$ cat config.mk
export PLATFORM = ihp-sg13g2
export DESIGN_NAME = vector_logic_lane_unit
export DESIGN_NICKNAME = d
export VERILOG_FILES = /design/src/rtl/vector_logic_lane_unit.sv
export SDC_FILE = /design/constraint.sdc
export NUM_CORES = 1
export LEC_CHECK = 0
export BUFFER_PORTS_ARGS = -buffer_cell sg13g2_buf_2
export CORE_UTILIZATION = 54
export DETAILED_ROUTE_END_ITERATION = 12
export PLACE_DENSITY = 0.9
export SYNTH_ARGS = -nofsm -noshare
export SYNTH_HDL_FRONTEND = slang
export SYNTH_SLANG_ARGS = --single-unit
export TNS_END_PERCENT = 100
$ cat constraint.sdc
create_clock -name clock -period 2.9 [get_ports clock]
set_input_delay 0.29 -clock clock [delete_from_list [all_inputs] [get_ports clock]]
set_output_delay 0.29 -clock clock [all_outputs]
set_load 0.03 [all_outputs]
$ cat src/rtl/vector_logic_lane_unit.sv
`timescale 1ns/1ps
// ---------------------------------------------------------------------------
// vector_logic_lane_unit
//
// Purpose:
//   Bitwise vector logic unit. A request latches two VLEN-bit operands, the
//   prior destination value and an optional byte mask. The result is then
//   produced one LANE_WIDTH slice per cycle (BEATS = VLEN/LANE_WIDTH cycles)
//   and held on vd until the consumer takes it.
//
// Handshake:
//   A request is accepted on a rising edge where in_valid && in_ready.
//   A result is consumed on a rising edge where out_valid && out_ready.
//   in_ready is high only while idle and out_valid only while a finished
//   result is held; both depend only on the state register, never on the
//   inputs, so neither side can combinationally loop through this unit.
//
// Ports:
//   clock        sole clock, all state on the rising edge
//   reset        synchronous, active-high
//   in_valid     operation request
//   in_ready     unit can accept a request (idle)
//   logic_mode   000 zero, 001 AND, 010 OR, 011 XOR, 100 NAND, 101 NOR,
//                110 XNOR, 111 ANDN (vs2 & ~vs1)
//   mask_enable  apply v0_mask when high
//   v0_mask      per-byte write enable (1 = write result byte)
//   vs2, vs1     operands
//   vd_old       prior destination value, kept in masked-off bytes
//   out_valid    result held on vd
//   out_ready    consumer accepts result
//   vd           result vector
//   state_dbg    current FSM state (0 idle, 1 busy, 2 done)
// ---------------------------------------------------------------------------
module vector_logic_lane_unit #(
    parameter int VLEN       = 128,
    parameter int LANE_WIDTH = 32
) (
    input  logic              clock,
    input  logic              reset,
    input  logic              in_valid,
    output logic              in_ready,
    input  logic [2:0]        logic_mode,
    input  logic              mask_enable,
    input  logic [VLEN/8-1:0] v0_mask,
    input  logic [VLEN-1:0]   vs2,
    input  logic [VLEN-1:0]   vs1,
    input  logic [VLEN-1:0]   vd_old,
    output logic              out_valid,
    input  logic              out_ready,
    output logic [VLEN-1:0]   vd,
    output logic [1:0]        state_dbg
);

    localparam int BEATS      = VLEN / LANE_WIDTH;
    localparam int LANE_BYTES = LANE_WIDTH / 8;
    // Keep the counter at least one bit wide so BEATS = 1 still elaborates.
    localparam int BW         = (BEATS > 1) ? $clog2(BEATS) : 1;
    localparam logic [BW-1:0] LAST_BEAT = BW'(BEATS - 1);

    typedef enum logic [1:0] {
        S_IDLE = 2'd0,
        S_BUSY = 2'd1,
        S_DONE = 2'd2
    } state_t;

    state_t              state_q,   state_d;
    logic [BW-1:0]       beat_q,    beat_d;
    logic [2:0]          mode_q,    mode_d;
    logic                mask_en_q, mask_en_d;
    logic [VLEN/8-1:0]   mask_q,    mask_d;
    logic [VLEN-1:0]     vs2_q,     vs2_d;
    logic [VLEN-1:0]     vs1_q,     vs1_d;
    logic [VLEN-1:0]     old_q,     old_d;
    logic [VLEN-1:0]     vd_q,      vd_d;

    logic [LANE_WIDTH-1:0] lane_a;
    logic [LANE_WIDTH-1:0] lane_b;
    logic [LANE_WIDTH-1:0] lane_old;
    logic [LANE_BYTES-1:0] lane_m;
    logic [LANE_WIDTH-1:0] lane_res;
    logic [LANE_WIDTH-1:0] lane_out;

    // Pick the latched slice addressed by the beat counter. Only one
    // LANE_WIDTH-wide logic datapath exists; it is shared across beats.
    always_comb begin
        lane_a   = '0;
        lane_b   = '0;
        lane_old = '0;
        lane_m   = '0;
        for (int b = 0; b < BEATS; b++) begin
            if (beat_q == BW'(b)) begin
                lane_a   = vs2_q[b*LANE_WIDTH +: LANE_WIDTH];
                lane_b   = vs1_q[b*LANE_WIDTH +: LANE_WIDTH];
                lane_old = old_q[b*LANE_WIDTH +: LANE_WIDTH];
                lane_m   = mask_q[b*LANE_BYTES +: LANE_BYTES];
            end
        end
    end

    always_comb begin
        lane_res = '0;
        case (mode_q)
            3'b000:  lane_res = '0;
            3'b001:  lane_res = lane_a & lane_b;
            3'b010:  lane_res = lane_a | lane_b;
            3'b011:  lane_res = lane_a ^ lane_b;
            3'b100:  lane_res = ~(lane_a & lane_b);
            3'b101:  lane_res = ~(lane_a | lane_b);
            3'b110:  lane_res = ~(lane_a ^ lane_b);
            3'b111:  lane_res = lane_a & ~lane_b;
            default: lane_res = '0;
        endcase
    end

    // Masked-off bytes keep the latched prior destination value.
    always_comb begin
        lane_out = '0;
        for (int i = 0; i < LANE_BYTES; i++) begin
            lane_out[i*8 +: 8] = (!mask_en_q || lane_m[i]) ? lane_res[i*8 +: 8]
                                                           : lane_old[i*8 +: 8];
        end
    end

    // Next-state and datapath update.
    always_comb begin
        state_d   = state_q;
        beat_d    = beat_q;
        mode_d    = mode_q;
        mask_en_d = mask_en_q;
        mask_d    = mask_q;
        vs2_d     = vs2_q;
        vs1_d     = vs1_q;
        old_d     = old_q;
        vd_d      = vd_q;
        case (state_q)
            S_IDLE: begin
                if (in_valid) begin
                    mode_d    = logic_mode;
                    mask_en_d = mask_enable;
                    mask_d    = v0_mask;
                    vs2_d     = vs2;
                    vs1_d     = vs1;
                    old_d     = vd_old;
                    beat_d    = '0;
                    state_d   = S_BUSY;
                end
            end
            S_BUSY: begin
                for (int b = 0; b < BEATS; b++) begin
                    if (beat_q == BW'(b)) begin
                        vd_d[b*LANE_WIDTH +: LANE_WIDTH] = lane_out;
                    end
                end
                if (beat_q == LAST_BEAT) begin
                    beat_d  = '0;
                    state_d = S_DONE;
                end else begin
                    beat_d  = beat_q + BW'(1);
                end
            end
            S_DONE: begin
                // Returning to idle here means the handshake edge can never
                // also accept; the earliest new accept is the next edge.
                if (out_ready) begin
                    state_d = S_IDLE;
                end
            end
            default: begin
                state_d = S_IDLE;
            end
        endcase
    end

    always_ff @(posedge clock) begin
        if (reset) begin
            state_q   <= S_IDLE;
            beat_q    <= '0;
            mode_q    <= '0;
            mask_en_q <= 1'b0;
            mask_q    <= '0;
            vs2_q     <= '0;
            vs1_q     <= '0;
            old_q     <= '0;
            vd_q      <= '0;
        end else begin
            state_q   <= state_d;
            beat_q    <= beat_d;
            mode_q    <= mode_d;
            mask_en_q <= mask_en_d;
            mask_q    <= mask_d;
            vs2_q     <= vs2_d;
            vs1_q     <= vs1_d;
            old_q     <= old_d;
            vd_q      <= vd_d;
        end
    end

    assign in_ready  = (state_q == S_IDLE);
    assign out_valid = (state_q == S_DONE);
    assign vd        = vd_q;
    assign state_dbg = state_q;

endmodule

==> flow_summary.rst, run 1 <==
.. list-table::
   :header-rows: 1

   * - Metric
     - Value
   * - Number of placed cells counting well taps
     - 4244
   * - Router iterations before antenna repair
     - 5
   * - CTS tree
     - done
   * - Global routing usage on Metal2
     - 0.384
   * - Dpl cell area
     - 59700 sq um
   * - Share of cells above drive strength 1
     - 0.153
   * - Synth top area share
     - 0.512
   * - Cell type of the slowest stage on the worst timing path
     - a221oi_1
   * - Number of hold-repair buffers added at the cts stage
     - 0
   * - Worst hold-check path type
     - input pin to register
   * - Post-Syn Instances
     - a little over 3000
   * - Number of max-fanout violations in the final report
     - 1
   * - TritonCTS Sinks
     - ~540
   * - Wire length of the first global-routing pass
     - just over 200000 um
   * - Synth cell types
     - 36
   * - Number of buffers created by CTS
     - 84
   * - Metal4 capacity usage during global routing
     - 0.0198
   * - Leakage power
     - between 2000 and 2500 nW
   * - Placeable core region
     - around 94000 sq um
   * - Final estimated routing congestion in global placement
     - 0.609
   * - Int Pwr
     - around 16 mW
   * - Total number of vias
     - ~27000
   * - Via/cell ratio
     - 6.23
   * - Setup crit start kind
     - register
   * - Setup_tns
     - 0 ns
   * - Top delay family on crit path
     - buffers and inverters
   * - Number of global-route vias before repair
     - between 20000 and 30000
   * - Initial cell density of the core
     - 0.545
   * - All-Layer GR Usage
     - 0.156
   * - Clock insertion delay at the later pin of the skew report
     - 0.34 ns
   * - Most used cell along the critical path
     - buf_1
   * - DR iter-0 viols
     - between 2000 and 2500
   * - Final Cell Area
     - 64100 sq um
   * - Worst-case clock skew
     - roughly 0.022 ns
   * - Max Fclk
     - approximately 0.42 GHz
   * - Number of warnings printed during yosys synthesis
     - 1
   * - Count of final setup violators
     - 0
   * - Failing checks
     - max-fanout violations
   * - Metal3 routed wirelength
     - around 61000 um
   * - Max-slew violations
     - 0
   * - Switching power
     - 3.61 mW
   * - Cell area after technology mapping
     - 51300 sq um
   * - Kind of capture point of the worst setup path
     - register
   * - Required arrival time at the worst endpoint
     - 3.10 ns
   * - Flop pwr share
     - 0.541
   * - Clock transition at the registers of the reported paths
     - 0.03 ns
   * - Count of instances resized after the clock tree is built
     - 0
   * - Antenna Diode Count
     - 0
   * - Initial antenna violation count
     - 0
   * - Clock Path Buffers
     - 3
   * - Detail Route Metal4 WL
     - approximately 13000 um
   * - Total detailed-routing wirelength
     - around 150000 um
   * - Count of pins on the block boundary
     - 540
   * - Crit path buf inv count
     - 4
   * - Number of nets still failing antenna checks after routing
     - 0
   * - Data arrival time of the critical path
     - ~2.6 ns
   * - WL Metal2
     - roughly 70000 um
   * - Final critical-path required period
     - 2.39 ns
   * - Net switching fraction of the power
     - 0.184
   * - Synthesized area per cell
     - between 15 and 20 sq um
   * - Sum of overflow across all layers after global routing
     - 0
   * - Metal3 Resource Use GR
     - 0.235
   * - Number of register bits inferred by synthesis
     - 536
   * - RSZ-0062 raised after global routing
     - no
   * - Worst slack on hold paths
     - 0.116 ns
   * - Max-slew headroom at the worst pin
     - 0.775
   * - Number of tap instances
     - 0
   * - Maximum vdd ir drop
     - approximately 9.3 mV
   * - Cell types with the largest area share after synthesis
     - dfrbpq_1 51%, nand2_1 15%, a21oi_1 7.7%, mux4_1 5.6%, o21ai_1 3.7%
   * - Result of the run
     - finished, violations left
   * - Layer carrying the most global-route usage
     - Metal2
   * - Drt wl/cell
     - roughly 33 um
   * - Final HPWL from detailed placement
     - about 120000 um
   * - Net count of the finished layout
     - 4738
   * - Slew at the pin with the worst max-slew slack
     - roughly 0.56 ns
   * - # port buffers
     - between 500 and 600
   * - Maximum number of pins on one net before global-route repair
     - 17
   * - DRC
     - 0
   * - Post-CTS Setup Inserts
     - 0
   * - Portion of the post-synthesis area used by sequential elements
     - 0.512
   * - Power density normalized to cell area
     - 306 nW/um^2
   * - Final hold viol count
     - 0
   * - Area enclosed by the die boundary
     - approximately 120000 sq um
   * - Buffer cell driving the clock tree root
     - buf_16
   * - Chip width
     - 343 um
   * - Cell accounting for the most synthesized area
     - dfrbpq_1
   * - Slowest cell delay on critical path
     - 0.36 ns
   * - Logic pwr share
     - 0.093
   * - Maximum level of the CTS H-tree
     - 4
   * - Clock Power Share
     - 0.366
   * - Type of the setup path with the least slack
     - register to register
   * - Layout Cells excl Fill
     - around 4300
   * - Std-Cell Rows
     - just over 80
   * - Final worst-path cycle share
     - 0.825
   * - Number of violations of the max-capacitance limit
     - 0
   * - P&R area growth vs syn
     - 24.8%
   * - Critical-path maximum fanout
     - 8
   * - Height of the chip
     - roughly 340 um
   * - Cell breakdown of the critical path
     - buf_2 > buf_1 > buf_1 > buf_1 > mux4_1 > and2_1 > or3_1 > a221oi_1 > a21o_1 > o21ai_1
## cells in the mapped netlist (all sizes together)
cell and number:
nand4 21, tiehi 1, nor2 38, a21o 26, xor2 17, inv 12, a221oi 22, nand2 1028
and4 1, dfrbpq 536, nor2b 13, a21oi 433, or4 4, buf 295, or3 19, nand3 66
and3 1, or2 52, nand3b 3, mux4 75, nand2b 72, xnor2 15, nor4 8, o21ai 212
mux2 56, and2 38, nor3 41, a22oi 4
## cell usage in the layout, fill, tap and decap left out, types with 50 or more instances in the layout
master | synthesis | final
mux2_1 | 50 | 50
o21ai_1 | 212 | 212
nand3_1 | 66 | 66
nand2b_1 | 72 | 72
buf_1 | 128 | 344
nand2_1 | 1028 | 1028
buf_2 | 119 | 550
or2_1 | 52 | 52
buf_16 | 7 | 97
a21oi_1 | 433 | 433
tiehi | 1 | 536
mux4_1 | 75 | 75
dfrbpq_1 | 536 | 536
## registers in the layout, summed over array words and instances (netlist names)
register	cells
beat_q	2
mask_en_q	1
mask_q	16
mode_q	3
old_q	128
state_dbg	2
vd	128
vs1_q	128
vs2_q	128
## path summary, 6_finish.rpt
check,start,slack [ns],endpoint,cells after the start
min,vs2[24],0.12,vs2_q[24],3
max,beat_q[0],0.51,vd[50],10
min reg2reg,vd[94],0.29,vd[94],2
max reg2reg,beat_q[0],0.51,vd[50],10
## metrics by stage
| step | worst slack (ns) | power [mW] | utilization |
|---|---|---|---|
| after detailed placement | 0.588 | 12.4 | 0.633 |
| after global routing | 0.410 | 20.0 | 0.680 |
| after global placement | 0.647 | 12.4 | 0.633 |
| final | 0.508 | 19.6 | 0.680 |
| after floorplan | 1.54 | 11.8 | - |
| after CTS | 0.558 | 19.5 | 0.680 |
## area by class of cell
class / count / area [sq um]
flip-flops and latches: 536 / 26300
repair buffers: 895 / 7500
multi-input cells: 2265 / 21900
fillers: 4224 / 30100
clock buffers: 97 / 4400
inverters: 12 / 65.3
tie cells: 536 / 3890
## logic make-up after synthesis
family	Yosys count	synth area share
xor+xnor	32	0.00905
other cells	1	0.000141
buf+inv	307	0.0608
compound gates	697	0.127
flops	536	0.512
simple gates	1405	0.215
mux	131	0.0757
## worst reg2reg max path: stages, from the launching register on
cell	delay [ns]
dfrbpq_1	0.26
buf_2	0.16
buf_1	0.24
buf_1	0.20
buf_1	0.21
mux4_1	0.31
and2_1	0.09
or3_1	0.14
a221oi_1	0.36
a21o_1	0.20
o21ai_1	0.10
## power by group through the flow
stage | combinational, mW | clock (mW) | sequential [mW]
2_1_floorplan | 1.13 | 0 | 10.7
3_5_place_dp | 1.74 | 0 | 10.7
4_1_cts | 1.76 | 7.17 | 10.6
5_1_grt | 1.95 | 7.42 | 10.6
6_report | 1.82 | 7.18 | 10.6
3_3_place_gp | 1.69 | 0 | 10.7
## layer usage
| metal | share of wire | up-vias |
|---|---|---|
| Metal5 | 0.0028 | - |
| Metal4 | 0.091 | 53 |
| Metal3 | 0.42 | 1572 |
| Metal2 | 0.48 | 12500 |
| Metal1 | - | 12900 |
Power figures use the tool's default switching activity.
==> inputs of run 2 (changes only) <==
- clock period: 2.9 -> 2.25 ns (I/O delays scaled with it)
==> run 2 against run 1 <==
Compared with the run above: the run still ends with max-fanout violations unresolved; setup slack lost 0.48 ns; clock power grew 31%; final cell count grew 2.9%; hold slack lost 0.053 ns; sequential power grew 29%; combinational power grew 38%; count of clock-buffer cells in the layout is the same; sequential cell count is the same; critical path depth shrank 1; maximum frequency grew 7.5%; critical path type unchanged.
==> flow_summary.rst, run 2 (same netlist as run 1, synthesis figures left out) <==
.. list-table::
   :header-rows: 1

   * - Metric
     - Value
   * - Result of the run
     - finished, violations left
   * - Failing checks
     - max-fanout violations
   * - Worst hold path cell count
     - 3 (unchanged)
   * - Max Fclk
     - 0.449 GHz (+7.5%)
   * - Crit path buf inv count
     - 3 (-1)
   * - Cell breakdown of the critical path
     - buf_1 > buf_1 > mux4_1 > and2_1 > or3_1 > a221oi_1 > buf_1 > or2_1 > o21ai_1
   * - Int Pwr
     - 20.8 mW (+30%)
   * - Max-slew violations
     - 0 (unchanged)
   * - Router iterations before antenna repair
     - 5 (unchanged)
   * - Clock Power Share
     - 0.367 (about the same)
   * - Final HPWL from detailed placement
     - 117000 um (-0.18%)
   * - Post-CTS Setup Inserts
     - 0 (unchanged)
   * - Via/cell ratio
     - 6.26 (+0.60%)
   * - Number of max-fanout violations in the final report
     - 1 (unchanged)
   * - Drt wl/cell
     - 33.8 um (+0.87%)
   * - Data arrival time of the critical path
     - 2.41 ns (-0.18 ns)
   * - Slowest cell delay on critical path
     - 0.33 ns (-0.03 ns)
   * - Worst hold-check path type
     - input pin to register
   * - All-Layer GR Usage
     - 0.157 (+0.00111)
   * - Number of hold-repair buffers added at the cts stage
     - 9 (+9)
   * - Clock Path Buffers
     - 3 (unchanged)
   * - Maximum level of the CTS H-tree
     - 4 (unchanged)
   * - Clock transition at the registers of the reported paths
     - 0.03 ns (about the same)
   * - Wire length of the first global-routing pass
     - 208000 um (+0.79%)
   * - CTS tree
     - done
   * - Net count of the finished layout
     - 4864 (+2.7%)
   * - WHS Endpoint
     - vs1_q[48]
   * - Critical R2R Capture
     - vd[125]
   * - Final hold viol count
     - 0 (unchanged)
   * - Clock insertion delay at the later pin of the skew report
     - 0.34 ns (about the same)
   * - R2R cell count
     - 9 (-1)
   * - Logic pwr share
     - 0.098 (+0.005)
   * - Final worst-path cycle share
     - 0.989 (+0.164)
   * - Number of nets still failing antenna checks after routing
     - 0 (unchanged)
   * - Critical-path maximum fanout
     - 8 (unchanged)
   * - TritonCTS Sinks
     - 536 (unchanged)
   * - Placeable core region
     - 94200 sq um (unchanged)
   * - Kind of capture point of the worst setup path
     - register
   * - Number of inserted filler cells in the final layout
     - 4044 (-4.3%)
   * - Power density normalized to cell area
     - 388 nW/um^2 (+27%)
   * - Maximum vdd ir drop
     - 17.4 mV (+87%)
   * - Net switching fraction of the power
     - 0.188 (+0.00446)
   * - Leakage power
     - 2260 nW (-2.7%)
   * - Worst reg2reg setup slack
     - 0.02 ns (-0.48 ns)
   * - Share of cells above drive strength 1
     - 0.154 (+0.00174)
   * - Setup crit start kind
     - register
   * - Antenna Diode Count
     - 0 (unchanged)
   * - Count of final setup violators
     - 0 (unchanged)
   * - Count of instances resized after the clock tree is built
     - 0 (unchanged)
   * - Total number of vias
     - 28000 (+3.5%)
   * - Height of the chip
     - 343 um (unchanged)
   * - Required arrival time at the worst endpoint
     - 2.44 ns (-0.66 ns)
   * - Max-slew headroom at the worst pin
     - 0.797 (+0.0215)
   * - # port buffers
     - 539 (unchanged)
   * - Area of the multi-input gates
     - 21900 sq um (unchanged)
   * - Beginning of the worst hold path
     - vs1[48]
   * - Type of the setup path with the least slack
     - register to register
   * - Area enclosed by the die boundary
     - 118000 sq um (unchanged)
   * - DR iter-0 viols
     - 2775 (+24%)
   * - Count of pins on the block boundary
     - 540 (unchanged)
   * - DRC
     - 0 (unchanged)
   * - Number of violations of the max-capacitance limit
     - 0 (unchanged)
   * - Launch instance of the worst register-to-register path
     - beat_q[0]
   * - Worst slack on hold paths
     - 0.0636 ns (-0.0527 ns)
   * - Maximum number of pins on one net before global-route repair
     - 17 (unchanged)
   * - Most used cell along the critical path
     - buf_1
   * - Buffer cell driving the clock tree root
     - buf_16
   * - Cell type of the slowest stage on the worst timing path
     - mux4_1
   * - Total detailed-routing wirelength
     - 151000 um (+3.8%)
   * - Final critical-path required period
     - 2.23 ns (-0.166 ns)
   * - Std-Cell Rows
     - 81 (unchanged)
   * - Power Total
     - 25.6 mW (+30%)
   * - Number of tap instances
     - 0 (unchanged)
   * - Slew at the pin with the worst max-slew slack
     - 0.510 ns (-0.0539 ns)
   * - Switching power
     - 4.82 mW (+33%)
   * - Commonest non-fill, non-tap cells in the layout
     - 1028 x nand2_1, 570 x buf_2, 536 x dfrbpq_1, 536 x tiehi, 433 x a21oi_1
   * - Leading cell type in the layout, fill and taps excluded
     - nand2_1
   * - Final estimated routing congestion in global placement
     - 0.587 (-3.6%)
   * - Worst-case clock skew
     - 0.0246 ns (+0.00275 ns)
   * - Chip width
     - 343 um (unchanged)
   * - Number of global-route vias before repair
     - 26100 (+1.6%)
   * - Flop pwr share
     - 0.535 (-0.006)
   * - Top delay family on crit path
     - buffers and inverters
   * - Initial antenna violation count
     - 0 (unchanged)
   * - Number of buffers created by CTS
     - 84 (unchanged)
   * - Sum of overflow across all layers after global routing
     - 0 (unchanged)
   * - Area used by sequential logic in the layout
     - 26300 sq um (unchanged)
   * - Initial cell density of the core
     - 0.545 (unchanged)
   * - P&R area growth vs syn
     - 28.5%
## run 2: layer usage
metal / track usage / wire length (um) / up-vias
Metal5: 0.00146 / 587 / -
Metal4: 0.0177 / 14900 / 42
Metal3: 0.233 / 62000 / 1678
Metal2: 0.392 / 73500 / 13100
Metal1: - / - / 13100
## run 2: final cells by class
cell class,count,area share
clock buffer,97,0.0667
inverter,12,0.000990
multi-input combinational,2265,0.333
sequential,536,0.398
tie,536,0.0590
timing repair buffer,1021,0.143
## run 2: stage by stage
step / instance area [sq um] / TNS, ns / setup slack (ns) / util / instances
finish: 66000 / 0 / 0.0239 / 0.700 / 4467
global route: 66000 / -0.00247 / -0.00247 / 0.700 / 4467
CTS: 64600 / 0 / 0.104 / 0.686 / 4383
detailed placement: 60000 / 0 / 0.198 / 0.637 / 4277
global placement: 60000 / 0 / 0.253 / 0.637 / 4277
floorplan: 55200 / 0 / 0.892 / - / 3644
## run 2: power groups by stage
stage / clock network, mW / registers, mW / logic [mW]
3_3_place_gp: 0 / 13.8 / 2.21
4_1_cts: 9.28 / 13.7 / 2.32
2_1_floorplan: 0 / 13.7 / 1.45
6_report: 9.37 / 13.7 / 2.51
3_5_place_dp: 0 / 13.8 / 2.28
5_1_grt: 9.66 / 13.7 / 2.69
## run 2: worst register-to-register path, stage by stage (launching register included)
cell      delay (ns)
dfrbpq_1        0.29
buf_1           0.21
buf_1           0.25
mux4_1          0.33
and2_1          0.10
or3_1           0.15
a221oi_1        0.29
buf_1           0.21
or2_1           0.13
o21ai_1         0.12
## run 2: worst max path at each step
stage / startpoint / end / slack (ns) / depth (start not counted)
6_report: beat_q[0] / vd[125] / 0.02 / 9
5_1_grt: beat_q[0] / vd[125] / -0.002 / 9
4_1_cts: beat_q[0] / vd[125] / 0.10 / 9
3_5_place_dp: beat_q[0] / vd[119] / 0.20 / 9
3_3_place_gp: beat_q[0] / vd[61] / 0.25 / 9
2_1_floorplan: beat_q[0] / vd[120] / 0.89 / 9
==> inputs of run 3 (changes only) <==
- CTS_BUF_LIST: unset -> sg13g2_buf_8
==> run 3 against run 2 <==
Compared with the run above: the run still ends with max-fanout violations unresolved; combinational power increased by 11%; critical path type unchanged; routed wire length increased by 7.7%; largest power group unchanged; count of clock-buffer cells in the layout unchanged.
==> flow_summary.rst, run 3 (same netlist as run 1, synthesis figures left out) <==
.. list-table::
   :header-rows: 1

   * - Metric
     - Value
   * - Sum of overflow across all layers after global routing
     - 0 (unchanged)
   * - Setup_tns
     - 0 ns (unchanged)
   * - Leakage power
     - 2180 nW (-3.3%)
   * - Chip width
     - 343 um (unchanged)
   * - Placement Setup Slack
     - 0.198 ns (unchanged)
   * - Metal4 capacity usage during global routing
     - 0.0252 (+0.00748)
   * - Wire length of the first global-routing pass
     - 221000 um (+5.8%)
   * - Count of final setup violators
     - 0 (unchanged)
   * - Std-Cell Rows
     - 81 (unchanged)
   * - Slowest cell delay on critical path
     - 0.41 ns (+0.08 ns)
   * - Max-slew headroom at the worst pin
     - 0.807 (+0.0105)
   * - Initial cell density of the core
     - 0.545 (unchanged)
   * - Setup WS post-layout
     - 0.103 ns (+0.0791 ns)
   * - Height of the chip
     - 343 um (unchanged)
   * - Number of tap instances
     - 0 (unchanged)
   * - Antenna Diode Count
     - 0 (unchanged)
   * - Failing checks
     - max-fanout violations
   * - Metal3 Resource Use GR
     - 0.235 (+0.00198)
   * - Final worst-path cycle share
     - 0.954 (-0.0351)
   * - Count of instances resized after the clock tree is built
     - 0 (unchanged)
   * - Kind of capture point of the worst setup path
     - register
   * - DR iter-0 viols
     - 3090 (+11%)
   * - Net count of the finished layout
     - 5087 (+4.6%)
   * - Buffer cell driving the clock tree root
     - buf_8
   * - Placeable core region
     - 94200 sq um (unchanged)
   * - All-Layer GR Usage
     - 0.166 (+0.00880)
   * - Total detailed-routing wirelength
     - 163000 um (+7.7%)
   * - Clock Path Buffers
     - 3 (unchanged)
   * - Data arrival time of the critical path
     - 2.37 ns (-0.04 ns)
   * - Power density normalized to cell area
     - 329 nW/um^2 (-15%)
   * - Final estimated routing congestion in global placement
     - 0.587 (unchanged)
   * - Via/cell ratio
     - 6.35 (+1.4%)
   * - Setup crit start kind
     - register
   * - CTS tree
     - done
   * - Number of max-fanout violations in the final report
     - 1 (unchanged)
   * - Type of the setup path with the least slack
     - register to register
   * - Cell type of the slowest stage on the worst timing path
     - a221oi_1
   * - Slew at the pin with the worst max-slew slack
     - 0.483 ns (-0.0264 ns)
   * - Maximum vdd ir drop
     - 15.3 mV (-12%)
   * - Number of global-route vias before repair
     - 27300 (+4.8%)
   * - Cell breakdown of the critical path
     - buf_1 > buf_1 > buf_1 > nand2_1 > nand4_1 > nand3_1 > a221oi_1 > a21o_1 > o21ai_1
   * - Area enclosed by the die boundary
     - 118000 sq um (unchanged)
   * - Clock transition at the registers of the reported paths
     - 0.04 ns (about the same)
   * - Initial antenna violation count
     - 1 (+1)
   * - Max Fclk
     - 0.466 GHz (+3.7%)
   * - Worst slack on hold paths
     - 0.0373 ns (-0.0263 ns)
   * - Post-CTS Setup Inserts
     - 0 (unchanged)
   * - Result of the run
     - finished, violations left
   * - Final hold viol count
     - 0 (unchanged)
   * - Worst hold-check path type
     - input pin to register
   * - Max-slew violations
     - 0 (unchanged)
   * - Top delay family on crit path
     - compound AO/OA/AOI/OAI gates
   * - Number of buffers created by CTS
     - 84 (unchanged)
   * - Share of cells above drive strength 1
     - 0.147 (-0.00734)
   * - Crit path buf inv count
     - 3 (unchanged)
   * - Leading cell type in the layout, fill and taps excluded
     - nand2_1
   * - Most used cell along the critical path
     - buf_1
   * - Maximum number of pins on one net before global-route repair
     - 17 (unchanged)
   * - Worst-case clock skew
     - 0.0219 ns (-0.00276 ns)
   * - Global routing usage on Metal2
     - 0.419 (+0.0270)
   * - Final Cell Area
     - 67500 sq um (+2.3%)
   * - TritonCTS Sinks
     - 536 (unchanged)
   * - # port buffers
     - 539 (unchanged)
   * - Clock insertion delay at the later pin of the skew report
     - 0.39 ns (+0.05 ns)
   * - Drt wl/cell
     - 34.7 um (+2.6%)
   * - Number of hold-repair buffers added at the cts stage
     - 238 (+229)
   * - Final HPWL from detailed placement
     - 117000 um (unchanged)
   * - Final critical-path required period
     - 2.15 ns (-0.0791 ns)
   * - Count of pins on the block boundary
     - 540 (unchanged)
   * - Power Total
     - 22.2 mW (-13%)
   * - Maximum level of the CTS H-tree
     - 4 (unchanged)
   * - Critical-path maximum fanout
     - 8 (unchanged)
   * - Number of nets still failing antenna checks after routing
     - 0 (unchanged)
   * - Router iterations before antenna repair
     - 5 (unchanged)
   * - Dpl cell area
     - 60000 sq um (unchanged)
   * - Number of violations of the max-capacitance limit
     - 0 (unchanged)
   * - DRC
     - 0 (unchanged)
   * - P&R area growth vs syn
     - 31.5%
   * - Required arrival time at the worst endpoint
     - 2.48 ns (+0.04 ns)
   * - Total number of vias
     - 29800 (+6.5%)
   * - Layer carrying the most global-route usage
     - Metal2
   * - Commonest non-fill, non-tap cells in the layout
     - 1028 x nand2_1, 570 x buf_2, 536 x dfrbpq_1, 536 x tiehi, 433 x a21oi_1
[run 3: cell count changes in the layout (fill, tap and decap cells not counted)]
cell           before  now
buf_16             97    0
dlygate4sd3_1      93  316
buf_8               6  103
[run 3: final timing paths]
| check | startpoint | to | slack, ns | cells after the start |
|---|---|---|---|---|
| setup reg to reg | beat_q[0] | vd[22] | 0.10 | 9 |
| setup / recovery | beat_q[0] | vd[22] | 0.10 | 9 |
| hold / removal | vs2[49] | vs2_q[49] | 0.04 | 3 |
| hold reg to reg | vd[4] | vd[4] | 0.29 | 2 |
[run 3: cell type report]
| cell class | count | area, sq um |
|---|---|---|
| tie | 536 | 3890 |
| sequential | 536 | 26300 |
| clock buffer | 97 | 2290 |
| multi-input combinational | 2265 | 21900 |
| fill | 3924 | 26700 |
| timing repair buffer | 1244 | 13000 |
| inverter | 12 | 65.3 |
[run 3: tightest hold or removal path, stage by stage]
cell,delay (ns)
buf_2,0.06
nand2_1,0.04
a21oi_1,0.05
[run 3: where the power goes]
group / internal [mW] / switching (mW)
Combinational: 1.24 / 1.55
Sequential: 13.4 / 0.230
Clock: 3.17 / 2.60
[run 3: per-stage QoR]
stage	util	cells
finish	0.716	4690
global route	0.716	4690
CTS	0.703	4612
detailed placement	0.637	4277
global placement	0.637	4277
floorplan	-	3644
[run 3: routing by layer]
metal	routed length [um]	vias up
Metal4	20200	56
Metal5	986	-
Metal3	63200	2197
Metal2	78100	13900
Metal1	-	13600
